### src/rtl/map_port_arbiter.sv
// Arbitrates the single map BRAM read port between the renderer and physics engine.
// Optional statistics counters are enabled with MAP_ARB_STATS_EN.
module map_port_arbiter #(
    parameter int ADDR_W       = 9,
    parameter int DATA_W       = 29,
    parameter int MEM_LAT      = 1,
    parameter int STARVE_LIMIT = 4
) (
    input  logic              pixel_clk,
    input  logic              reset,
    input  logic              vde,
    input  logic              r_req,
    input  logic [ADDR_W-1:0] r_addr,
    output logic              r_gnt,
    output logic              r_rvalid,
    output logic [DATA_W-1:0] r_rdata,
    input  logic              p_req,
    input  logic [ADDR_W-1:0] p_addr,
    output logic              p_gnt,
    output logic              p_rvalid,
    output logic [DATA_W-1:0] p_rdata,
    output logic              mem_en,
    output logic [ADDR_W-1:0] mem_addr,
    input  logic [DATA_W-1:0] mem_rdata,
    output logic              p_starved
`ifdef MAP_ARB_STATS_EN
    ,
    input  logic              stat_clr,
    output logic [15:0]       stat_r_stall,
    output logic [15:0]       stat_p_force
`endif
);

    localparam logic [7:0] AGE_MAX = 8'(STARVE_LIMIT);

    logic [7:0]         age;
    logic               force_p;
    logic [MEM_LAT-1:0] vld_pipe;
    logic [MEM_LAT-1:0] own_pipe;   // 1 = physics owns the in-flight read

    always_comb begin
        r_gnt   = 1'b0;
        p_gnt   = 1'b0;
        force_p = 1'b0;
        if (!reset) begin
            if (p_req && age == AGE_MAX) begin
                p_gnt   = 1'b1;
                force_p = 1'b1;
            end else if (vde) begin
                if (r_req)      r_gnt = 1'b1;
                else if (p_req) p_gnt = 1'b1;
            end else begin
                if (p_req)      p_gnt = 1'b1;
                else if (r_req) r_gnt = 1'b1;
            end
        end
    end

    assign mem_en   = r_gnt | p_gnt;
    assign mem_addr = r_gnt ? r_addr : (p_gnt ? p_addr : '0);

    always_ff @(posedge pixel_clk or posedge reset) begin
        if (reset) begin
            age       <= '0;
            p_starved <= 1'b0;
        end else begin
            p_starved <= force_p;
            if (p_gnt || !p_req)
                age <= '0;
            else if (age < AGE_MAX)
                age <= age + 8'd1;
        end
    end

    // Tag pipe tracks the owner of each read so data returns in grant order.
    always_ff @(posedge pixel_clk or posedge reset) begin
        if (reset) begin
            vld_pipe <= '0;
            own_pipe <= '0;
            r_rvalid <= 1'b0;
            p_rvalid <= 1'b0;
            r_rdata  <= '0;
            p_rdata  <= '0;
        end else begin
            vld_pipe[0] <= mem_en;
            own_pipe[0] <= p_gnt;
            for (int i = 1; i < MEM_LAT; i++) begin
                vld_pipe[i] <= vld_pipe[i-1];
                own_pipe[i] <= own_pipe[i-1];
            end
            r_rvalid <= vld_pipe[MEM_LAT-1] && !own_pipe[MEM_LAT-1];
            p_rvalid <= vld_pipe[MEM_LAT-1] &&  own_pipe[MEM_LAT-1];
            if (vld_pipe[MEM_LAT-1] && !own_pipe[MEM_LAT-1])
                r_rdata <= mem_rdata;
            if (vld_pipe[MEM_LAT-1] && own_pipe[MEM_LAT-1])
                p_rdata <= mem_rdata;
        end
    end

`ifdef MAP_ARB_STATS_EN
    always_ff @(posedge pixel_clk or posedge reset) begin
        if (reset) begin
            stat_r_stall <= '0;
            stat_p_force <= '0;
        end else if (stat_clr) begin
            stat_r_stall <= '0;
            stat_p_force <= '0;
        end else begin
            if (r_req && !r_gnt && stat_r_stall != 16'hFFFF)
                stat_r_stall <= stat_r_stall + 16'd1;
            if (force_p && stat_p_force != 16'hFFFF)
                stat_p_force <= stat_p_force + 16'd1;
        end
    end
`endif

endmodule
### config.mk
export PLATFORM = ihp-sg13g2
export DESIGN_NAME = map_port_arbiter
export DESIGN_NICKNAME = d
export VERILOG_FILES = /design/src/rtl/map_port_arbiter.sv
export SDC_FILE = /design/constraint.sdc
export NUM_CORES = 1
export LEC_CHECK = 0
export ABC_AREA = 0
export BUFFER_PORTS_ARGS = -buffer_cell sg13g2_buf_1
export CAP_MARGIN = 10
export CORE_ASPECT_RATIO = 0.6
export CORE_MARGIN = 20
export CORE_UTILIZATION = 35
export DETAILED_ROUTE_END_ITERATION = 10
export GPL_TIMING_DRIVEN = 0
export MAX_ROUTING_LAYER = Metal4
export PLACE_DENSITY = 0.62
export RECOVER_POWER = 50
export SYNTH_ARGS = -nofsm -noshare
export SYNTH_HDL_FRONTEND = slang
export SYNTH_SLANG_ARGS = --single-unit
### constraint.sdc
create_clock -name pixel_clk -period 2.35 [get_ports pixel_clk]
set_input_delay 0.3525 -clock pixel_clk [delete_from_list [all_inputs] [get_ports pixel_clk]]
set_output_delay 0.3525 -clock pixel_clk [all_outputs]
set_load 0.05 [all_outputs]
=== Word-level counts from Yosys, hierarchy flattened ===
Cells that the tools add are included.

* Register bits: 71
* Output and inout bits: 73

* Bitwise gates (word level): 1
* Magnitude comparators: 1
* Reductions and logical operators: 7
* Add/subtract/negate cells: 1
* Multiplexer cells: 16
* Equal/unequal tests: 1

{| class="wikitable"
|+ Operators by type and width
! operator !! count
|-
| two-way mux 9 bit || 2
|-
| two-way mux 8 bit || 2
|-
| two-way mux 1 bit || 12
|-
| adder 8 x 1 -> 8 bit, second input constant || 1
|-
| equality test 8 x 3 -> 1 bit, second input constant || 1
|-
| < comparator 8 x 3 -> 1 bit, second input constant || 1
|-
| logical AND 1 bit || 3
|-
| zero test 1 bit || 2
|-
| nonzero test 2 bit || 1
|-
| logical OR 1 bit || 1
|-
| bitwise OR 1 bit || 1
|}

=== Depth between registers and ports, before layout ===
Gate-level depths: netlist of run 1.

* Depth after elaboration: 7
* Depth in mapped cells: 5
* Gate-level depth less buffers: 4

=== Least setup slack after synthesis of run 1 ===
Ideal clock, no wire load.

* Path type: input-to-output
* From: in r_req
* To: out mem_addr[0]
* Path slack: 890 ps
* Path buffers: 2
* Stages: 5
* Arrival: 1107 ps
* Cell sequence: nor2b_1 buf_1 buf_1 nand3b_1 nand3_1

* Longest elaborated chain between the ends: 6
* Elaborated cells on any way between the ends: 11
* Classes of those cells: mux: 11

{| class="wikitable"
|+ Ends and longest elaborated chain
! what !! RTL line !! source
|-
| start: declaration || 12 || <nowiki>input logic r_req,</nowiki>
|-
| two-way mux 1 bit, on equally long branches || 50, 54 ||
|-
| two-way mux 1 bit, on equally long branches || 49, 53 ||
|-
| two-way mux 1 bit, on equally long branches || 46, 49 ||
|-
| two-way mux 1 bit, on equally long branches || 45, 46 ||
|-
| two-way mux 9 bit / two-way mux 1 bit (equally long branches) || 60, 45 ||
|-
| two-way mux 9 bit (*) || 60 || <nowiki>assign mem_addr = r_gnt ? r_addr : (p_gnt ? p_addr : '0);</nowiki>
|-
| end: declaration || 23 || <nowiki>output logic [ADDR_W-1:0] mem_addr,</nowiki>
|}

Mark *: on every way between the ends. The rest lies on a longest branch, timed or not.

=== Worst setup path after layout of run 1 ===
* From: reg age[3]
* To: out p_gnt

* Longest elaborated chain between the ends: 4

{| class="wikitable"
|+ Ends and longest elaborated chain
! what !! RTL line !! source
|-
| start: declaration || 36 || <nowiki>logic [7:0] age;</nowiki>
|-
| start signal: assignment || 71 || <nowiki>age <= age + 8'd1;</nowiki>
|-
| equality test 8 x 3 -> 1 bit || 46 || <nowiki>if (p_req && age == AGE_MAX) begin</nowiki>
|-
| logical AND 1 bit || 46 ||
|-
| two-way mux 1 bit || 46 ||
|-
| two-way mux 1 bit || 45 || <nowiki>if (!reset) begin</nowiki>
|-
| end: declaration || 19 || <nowiki>output logic p_gnt,</nowiki>
|}

No other way between the ends.

==> results.py, run 1 <==
metrics = {
    "clock_tree": {
        "root_buffer": "buf_8",
        "path_clk_slew_ns": 0.03,
        "cts-buffers-inserted": 17,
        "hold_buffers": 0,
        "cts.sinks": 71,
        "ctsResizeCount": 0,
        "cts_buffer_depth": 2,
        "clk_latency_ns": 0.29,
        "cts_tree": "done",
        "cts_setup_buffers": 0,
        "cts.htree.levels": 4,
    },
    "setup_path": {
        "critPathMaxStageDelay_ns": 0.23,
        "crit_fanout": 8,
        "cp.required_ns": 2.00,
        "regToRegEndpoint": "own_pipe$_DFF_PP0_",
        "crit_slowest_cell": "buf_1",
        "r2r_start": "age[3]$_DFFE_PP0P_",
        "arrival_ns": 1.62,
        "cp-start-kind": "flip-flop",
        "crit_chain": "or3_1 -> nor4_2 -> buf_2 -> buf_1 -> o21ai_1 -> nor2_1 -> buf_1",
        "worstRegToRegCells": 6,
        "worstSetupPathType": "reg -> out",
        "rrSetupSlack_ns": 1.12,
        "crit_path_end_kind": "primary output",
        "cp_common_cell": "buf_1",
    },
    "die": {
        "taps": 0,
        "die_w_um": 201.0,
        "start_util_pct": 37.31,
        "rows": 24,
        "core_um2": 14590,
        "ios": 125,
        "fp.dieH_um": 136.6,
        "fp.dieArea_um2": 27460,
    },
    "logic_synthesis": {
        "post-synth-top-count-cell": "dfrbpq_1",
        "synthCells": 226,
        "synth_cell_types": 22,
        "synth_top_area_cell": "dfrbpq_1",
        "synth.area.top_cells": "dfrbpq_1 64%, mux2_1 19%, and2_1 3.2%",
        "netlist_area_um2": 5443,
        "seq_area_frac_synth_pct": 63.90,
        "synth_ff_type": "dfrbpq_1",
        "synth.top_cell.area_share_pct": 63.90,
        "avgSynthCellArea_um2": 24.08,
        "ys_top_cells_by_count": "71 x dfrbpq_1, 58 x mux2_1, 19 x and2_1",
        "syn_nets": 278,
        "ys_warn_count": 1,
        "yosys_register_bits": 71,
    },
    "finish": {
        "multiInputGateArea_um2": 1849,
        "final_util_pct": 50.30,
        "layout.cells.non_filler": 403,
        "area_delta_synth_final_pct": 34.80,
        "nets": 448,
        "drive_gt1_share_pct": 4.715,
        "fillers": 804,
        "n_antenna_cell": 0,
        "seq_area_um2": 3478,
    },
    "hold_path": {
        "hold_end": "p_rdata[25]$_DFFE_PP0P_",
        "hold_class": "in -> reg",
        "min_from": "mem_rdata[25]",
        "holdPathStages": 2,
    },
    "detailed_routing": {
        "wl_per_cell_um": 31.85,
        "vias": 2266,
        "routed_wirelength_mm": 12.84,
        "drc": 0,
        "dr.pass1.iters": 4,
        "drtAntennaViolNets": 0,
        "drt_iter0_drc": 94,
        "viasPerCell": 5.623,
    },
    "global_route": {
        "grt_use_total_pct": 8.981,
        "grt_max_degree": 17,
        "grt_pass1_wl_mm": 19.02,
        "overflow": 0,
        "grt_pass1_vias": 2586,
        "antenna_found_initial": 0,
    },
    "power": {
        "powerDensity_nw_per_um2": 555.6,
        "power_leakage_nw": 508.0,
        "ir_worst_vdd_mv": 4.441,
    },
    "timing": {
        "finalCriticalPeriod_ns": 1.976,
        "skew_ns": 0.002680,
        "max_freq_mhz": 506.0,
        "finalSetupViolCount": 0,
        "tightest_slew_ns": 0.3354,
        "period_share_pct": 84.09,
        "rsz0062_at_grt": "false",
        "slew_viol_final": 0,
        "drv_fanout": 1,
        "max_slew_margin_pct": 86.62,
        "hold_violations": 0,
    },
    "status": {
        "violations": "fanout limit",
        "status": "complete, but fails checks",
    },
    "run": {
        "max_cap_violations": 0,
    },
    "place": {
        "gp_congestion": 0.6595,
        "dp.cells": 377,
        "hpwlAfterDp_mm": 10.45,
        "port_buffers": 124,
    },
}
## state kept, by name, summed over array words and instances, names as in the netlist
register / count
age: 8
own_pipe: 1
r_rdata: 29
p_rdata: 29
p_starved: 1
r_rvalid: 1
vld_pipe: 1
p_rvalid: 1
## metrics by stage
step | cell area [µm²] | setup slack, ns | power [mW] | hold WS, ns | setup TNS (ns)
floorplan | 5443 | 0.5519 | 2.451 | 0.2523 | 0
global placement | 6343 | -0.009700 | 2.648 | 0.2629 | -0.1667
CTS | 7337 | 0.3709 | 4.118 | 0.2345 | 0
detailed placement | 6539 | 0.3880 | 2.662 | 0.2647 | 0
finish | 7337 | 0.3738 | 4.077 | 0.2588 | 0
global route | 7337 | 0.2417 | 4.207 | 0.2437 | 0
## where the power goes
part           switching, mW  internal, mW
Sequential            0.0655          1.87
Combinational          0.498         0.201
Clock                  0.412          1.03
Total                  0.976          3.10
## worst max path at each step
| stage | from | endpoint | cells past startpoint |
|---|---|---|---|
| CTS | age[3]$_DFFE_PP0P_ | p_gnt | 7 |
| floorplan | reset | age[0]$_DFFE_PP0P_ | 1 |
| finish | age[3]$_DFFE_PP0P_ | p_gnt | 7 |
| global route | r_req | mem_addr[7] | 9 |
| global placement | reset | r_rdata[12]$_DFFE_PP0P_ | 2 |
| detailed placement | r_req | mem_addr[7] | 9 |
## kinds of logic after synthesis
kind of cell | Yosys count | synth area share, %
buffers and inverters | 17 | 2.133
xor gates and xnor gates | 2 | 0.5333
muxes | 58 | 19.33
DFF | 71 | 63.90
and+or+nand+nor | 66 | 12.10
AOI/OAI and AO/OA | 12 | 2.000
## layout make-up
class,count,share of cell area (%)
Timing Repair Buffer,151,14.94
Inverter,5,0.3709
Sequential cell,71,47.40
Clock buffer,17,10.21
Multi-Input combinational cell,138,25.20
Clock inverter,9,0.6677
Buffer,12,1.212
## routing by layer
| metal | global-route usage (%) | vias to the layer above | routed length, µm |
|---|---|---|---|
| Metal4 | 0 | 0 | 55 |
| Metal2 | 15.01 | 1039 | 6379 |
| Metal5 | - | - | 0 |
| Metal1 | - | 1209 | - |
| Metal3 | 11.22 | 18 | 6400 |
## critical path, delay by kind of cell, from the launching register on
kind | cells | cell delay, ns
AOI/OAI and AO/OA | 1 | 0.11
buffers and inverters | 3 | 0.57
and+or+nand+nor | 3 | 0.48
DFF | 1 | 0.18
## placed cells by master, fill, tap and decap left out
| cell | synthesis | final |
|---|---|---|
| buf_2 | 1 | 1 |
| or2_1 | 2 | 2 |
| dfrbpq_1 | 71 | 71 |
| nor4_1 | 1 | 1 |
| nand2b_1 | 2 | 2 |
| nand4_1 | 9 | 9 |
| inv_1 | 5 | 14 |
| mux2_1 | 58 | 58 |
| and2_1 | 19 | 19 |
| nand3_1 | 10 | 10 |
| nor4_2 | 1 | 1 |
| nor2b_1 | 2 | 2 |
| nand2_1 | 4 | 4 |
| nor2_1 | 3 | 3 |
| or3_1 | 1 | 1 |
| xnor2_1 | 1 | 1 |
| buf_8 | 0 | 1 |
| o21ai_1 | 12 | 12 |
| nand3b_1 | 9 | 9 |
| or4_1 | 1 | 1 |
| buf_16 | 0 | 16 |
| buf_1 | 11 | 162 |
| xor2_1 | 1 | 1 |
| nor3_1 | 2 | 2 |
Note: power is estimated with default switching activity, not from simulation.
==> inputs of run 2 (changes only) <==
Settings changed: PLACE_DENSITY 0.62 to 0.65.
Clock period 2.35 ns to 1.62 ns, I/O delays scaled along.
==> run 2 against run 1 <==
- the flow still finishes with violations (fanout limit)
- clock power increased by 45%
- power up 45%
- highest routed layer unchanged
- via count increased by 3.4%
- non-clock buffer count rose by 6
- sequential cell count is the same
- critical endpoint is now mem_addr[7]
- clock-buffer cell count unchanged
- cell count rose by 1.5%
==> results.py, run 2 (same netlist as run 1, synthesis figures left out) <==
metrics = {
    "detailed_routing": {
        "topRoutingLayerUsed": "Metal4",
        "routed_wirelength_mm": 12.45,
        "wl_metal3_mm": 6.129,
        "wl_per_cell_um": 30.43,
        "vias": 2344,
        "viasPerCell": 5.731,
        "wl_metal4_um": 194,
        "drtAntennaViolNets": 0,
        "dr.pass1.iters": 4,
        "drt_iter0_drc": 87,
        "drc": 0,
        "wl_metal2_mm": 6.122,
    },
    "setup_path": {
        "path_buf_inv": 2,
        "crit_path_end_kind": "primary output",
        "crit_chain": "or3_1 -> or4_1 -> buf_8 -> nand4_1 -> nand3_1 -> buf_8",
        "crit_slowest_cell": "or4_1",
        "cp.required_ns": 1.38,
        "worstSetupPathType": "reg -> out",
        "cp_top_family": "simple AND/OR/NAND/NOR gates",
        "crit_fanout": 8,
        "arrival_ns": 1.32,
        "cp-start-kind": "flip-flop",
        "cp_common_cell": "buf_8",
        "critPathMaxStageDelay_ns": 0.23,
    },
    "timing": {
        "max_freq_mhz": 640.5,
        "hold_violations": 0,
        "setup_ws_ns": 0.05862,
        "fin_tns_setup_ns": 0,
        "rsz0062_at_grt": "true",
        "skew_ns": 0.005279,
        "drv_fanout": 1,
        "tightest_slew_ns": 0.3421,
        "max_slew_margin_pct": 86.36,
        "timing.hold.ws_ns": 0.1506,
        "finalSetupViolCount": 0,
        "period_share_pct": 96.38,
        "slew_viol_final": 0,
        "finalCriticalPeriod_ns": 1.561,
    },
    "die": {
        "fp.dieH_um": 136.6,
        "taps": 0,
        "die_w_um": 201.0,
        "rows": 24,
        "fp.dieArea_um2": 27460,
        "start_util_pct": 37.31,
        "ios": 125,
        "core_um2": 14590,
    },
    "run": {
        "max_cap_violations": 0,
    },
    "global_route": {
        "grt_use_total_pct": 8.824,
        "grt_pass1_vias": 2613,
        "grt_max_degree": 17,
        "grt_pass1_wl_mm": 18.88,
        "antenna_found_initial": 0,
        "overflow": 0,
    },
    "clock_tree": {
        "cts_tree": "done",
        "cts_buffer_depth": 2,
        "cts.htree.levels": 4,
        "cts.sinks": 71,
        "root_buffer": "buf_8",
        "path_clk_slew_ns": 0.03,
        "clk_latency_ns": 0.29,
        "cts-buffers-inserted": 17,
    },
    "status": {
        "violations": "fanout limit",
        "status": "complete, but fails checks",
    },
    "place": {
        "post-place-ws_ns": -0.06290,
        "dp.cells": 375,
        "gp_congestion": 0.6581,
        "port_buffers": 124,
        "placed_area_um2": 6526,
        "hpwlAfterDp_mm": 10.01,
    },
    "finish": {
        "nets": 454,
        "layout_commonest_cell": "buf_1",
        "n_antenna_cell": 0,
        "seq_area_um2": 3478,
        "reg_top3": "p_rdata x29, r_rdata x29, age x8",
        "final_area_um2": 7481,
        "multiInputGateArea_um2": 1853,
        "area_delta_synth_final_pct": 37.43,
        "final_util_pct": 51.28,
        "layout.cells.non_filler": 409,
        "drive_gt1_share_pct": 8.557,
        "final_cell_mix": "154 x buf_1, 71 x dfrbpq_1, 58 x mux2_1",
        "fillers": 791,
    },
    "power": {
        "power_leakage_nw": 504.5,
        "powerDensity_nw_per_um2": 791.8,
        "p_total_mw": 5.923,
        "ir_worst_vdd_mv": 10.50,
    },
    "hold_path": {
        "hold_class": "in -> reg",
    },
}
## run 2: worst paths after layout
kind                                     from                      end  slack (ns)  depth (start not counted)
min in group asynchronous               reset   p_rdata[1]$_DFFE_PP0P_        0.40                          3
min reg2reg                age[4]$_DFFE_PP0P_       age[4]$_DFFE_PP0P_        0.27                          1
max reg2reg                age[6]$_DFFE_PP0P_       own_pipe$_DFF_PP0_        0.53                          7
min                             mem_rdata[23]  p_rdata[23]$_DFFE_PP0P_        0.15                          2
max                        age[5]$_DFFE_PP0P_              mem_addr[7]        0.06                          6
max in group asynchronous               reset  r_rdata[10]$_DFFE_PP0P_        0.65                          5
## run 2: timing repair
action | CTS | global route
setup buffers | 3 | 6
pin swaps | 2 | 5
hold buffers | 0 | 0
endpoints found under the setup margin | 10 | 11
resized for setup | 18 | 7
## run 2: final cells by class
class,count,share of cell area [%]
flip-flops and latches,71,46.50
multi-input cells,138,24.76
repair buffers,158,16.59
clock buffers,17,10.02
plain buffers,11,1.091
clock inverters,9,0.6549
inverters,5,0.3881
## run 2: per-layer routing
metal | vias up | global-route usage [%]
Metal3 | 38 | 11.13
Metal5 | - | -
Metal2 | 1093 | 14.49
Metal4 | 0 | 0.1171
Metal1 | 1213 | -
## run 2: where the power goes
part	internal, mW	total [mW]	switching (mW)
combinational	0.303	1.03	0.723
clock	1.49	2.09	0.600
sequential	2.71	2.81	0.0912
==> inputs of run 3 (changes only) <==
Settings changed: CORE_UTILIZATION 35 to 53, CTS_CLUSTER_SIZE set to 7, PLACE_DENSITY 0.65 to 0.88.
Clock period 1.62 ns to 1.85 ns, I/O delays scaled along.
==> run 3 against run 2 <==
- first-iteration DRC count rose by 24%
- non-clock buffer count shrank 3
- routed wire length fell by 0.73%
- largest cell class unchanged
- cell area fell by 5.6%
- clock skew fell by 0.0018 ns
- clock-buffer cell count is the same
- the flow still finishes with violations (fanout limit)
- critical endpoint is now mem_addr[1]
- hold slack is essentially flat
- clock power fell by 48%
- sequential power fell by 12%
- critical path depth rose by 1
==> results.py, run 3 (same netlist as run 1, synthesis figures left out) <==
metrics = {
    "status": {
        "status": "complete, but fails checks",
        "violations": "fanout limit",
    },
    "detailed_routing": {
        "dr.pass1.iters": 4,
        "wl_metal4_um": 218,
        "wl_metal3_mm": 5.894,
        "drt_iter0_drc": 108,
        "routed_wirelength_mm": 12.35,
        "viasPerCell": 5.724,
        "wl_metal2_mm": 6.240,
        "vias": 2324,
        "wl_per_cell_um": 30.43,
        "drtAntennaViolNets": 0,
        "drc": 0,
    },
    "global_route": {
        "grt_use_total_pct": 11.57,
        "antenna_found_initial": 0,
        "grt_pass1_vias": 2468,
        "grt_pass1_wl_mm": 18.30,
        "grt_max_degree": 17,
        "overflow": 0,
    },
    "clock_tree": {
        "cts.htree.levels": 4,
        "cts.sinks": 71,
        "cts-buffers-inserted": 17,
        "root_buffer": "buf_4",
        "cts_tree": "done",
        "cts_buffer_depth": 2,
        "path_clk_slew_ns": 0.03,
        "clk_latency_ns": 0.32,
    },
    "timing": {
        "finalCriticalPeriod_ns": 1.774,
        "max_freq_mhz": 563.8,
        "hold_violations": 0,
        "skew_ns": 0.003493,
        "tightest_slew_ns": 0.3386,
        "period_share_pct": 95.87,
        "finalSetupViolCount": 0,
        "slew_viol_final": 0,
        "setup_ws_ns": 0.07645,
        "max_slew_margin_pct": 86.49,
        "drv_fanout": 1,
    },
    "place": {
        "post-place-ws_ns": 0.1044,
        "hpwlAfterDp_mm": 10.00,
        "gp_congestion": 0.6640,
        "placed_area_um2": 6539,
        "port_buffers": 124,
    },
    "finish": {
        "area_delta_synth_final_pct": 29.73,
        "final_cell_mix": "154 x buf_1, 71 x dfrbpq_1, 58 x mux2_1",
        "final_util_pct": 71.54,
        "drive_gt1_share_pct": 7.635,
        "n_antenna_cell": 0,
        "nets": 451,
        "final_area_um2": 7062,
        "reg_top3": "p_rdata x29, r_rdata x29, age x8",
        "layout_commonest_cell": "buf_1",
    },
    "die": {
        "start_util_pct": 55.15,
        "die_w_um": 170.8,
        "ios": 125,
        "rows": 20,
        "taps": 0,
        "core_um2": 9870,
        "fp.dieH_um": 118.5,
        "fp.dieArea_um2": 20240,
    },
    "power": {
        "powerDensity_nw_per_um2": 628.3,
        "ir_worst_vdd_mv": 4.609,
        "power_leakage_nw": 226.2,
    },
    "setup_path": {
        "worstSetupPathType": "reg -> out",
        "crit_fanout": 4,
        "cp-start-kind": "flip-flop",
        "cp.required_ns": 1.57,
        "arrival_ns": 1.50,
        "crit_path_end_kind": "primary output",
    },
    "hold_path": {
        "hold_class": "in -> reg",
    },
    "run": {
        "max_cap_violations": 0,
    },
}
-- run 3: changes by cell type in the layout (fill, tap and decap cells not counted), sizes merged --
cell  change
buf       -3
-- run 3: final cells by class --
cell class	count	area, µm²
flip-flops and latches	71	3478
fillers	435	2809
inverters	5	27.22
clock inverters	9	48.99
plain buffers	12	88.91
repair buffers	154	1174
multi-input cells	138	1853
clock buffers	17	391.9
-- run 3: path summary, 6_finish.rpt --
path                            slack, ns               start  depth (start not counted)                 endpoint
worst max-delay path                 0.08  age[4]$_DFFE_PP0P_                          7              mem_addr[1]
worst min-delay path                 0.15        mem_rdata[5]                          2   p_rdata[5]$_DFFE_PP0P_
worst max register to register       0.69  age[4]$_DFFE_PP0P_                          6       own_pipe$_DFF_PP0_
worst min register to register       0.28  age[5]$_DFFE_PP0P_                          1       age[5]$_DFFE_PP0P_
max in group asynchronous            0.85               reset                          6  p_rdata[20]$_DFFE_PP0P_
min in group asynchronous            0.53               reset                          4      p_starved$_DFF_PP0_
-- run 3: layer usage --
layer / track usage [%] / up-vias / share of wire [%]
Metal1: - / 1208 / -
Metal2: 19.79 / 1072 / 51
Metal3: 14.13 / 44 / 48
Metal4: 0 / 0 / 1.8
Metal5: - / - / 0
-- run 3: power by group --
group / total [mW] / switching, mW / internal (mW)
clock: 1.08 / 0.414 / 0.664
sequential: 2.46 / 0.0860 / 2.37
combinational: 0.898 / 0.636 / 0.263
total: 4.44 / 1.14 / 3.30
-- run 3: metrics by stage --
step                      hold slack (ns)  TNS (ns)  total power [mW]  std cells
final                              0.1508         0             4.437        406
after CTS                          0.1371         0             4.459        403
after global placement             0.2623    -24.00             3.349        350
after floorplan                    0.2523         0             3.113        226
after detailed placement           0.2644         0             3.377        377
after global routing               0.1277  -0.06084             4.575        406
-- run 3: worst max-delay path, stage by stage, from the launching register on --
cell and delay [ns]:
dfrbpq_1 0.18, or3_1 0.20, nor4_2 0.21, buf_2 0.14
buf_1 0.10, o21ai_1 0.08, nand3_1 0.05, buf_1 0.21
-- run 3: timing repair --
item / CTS / global route
setup buffers: 0 / 3
gates resized for setup: 5 / 13
cloned: 0 / 0
pin swaps: 0 / 2
endpoints found under the setup margin: 8 / 10
hold buffers: 0 / 0
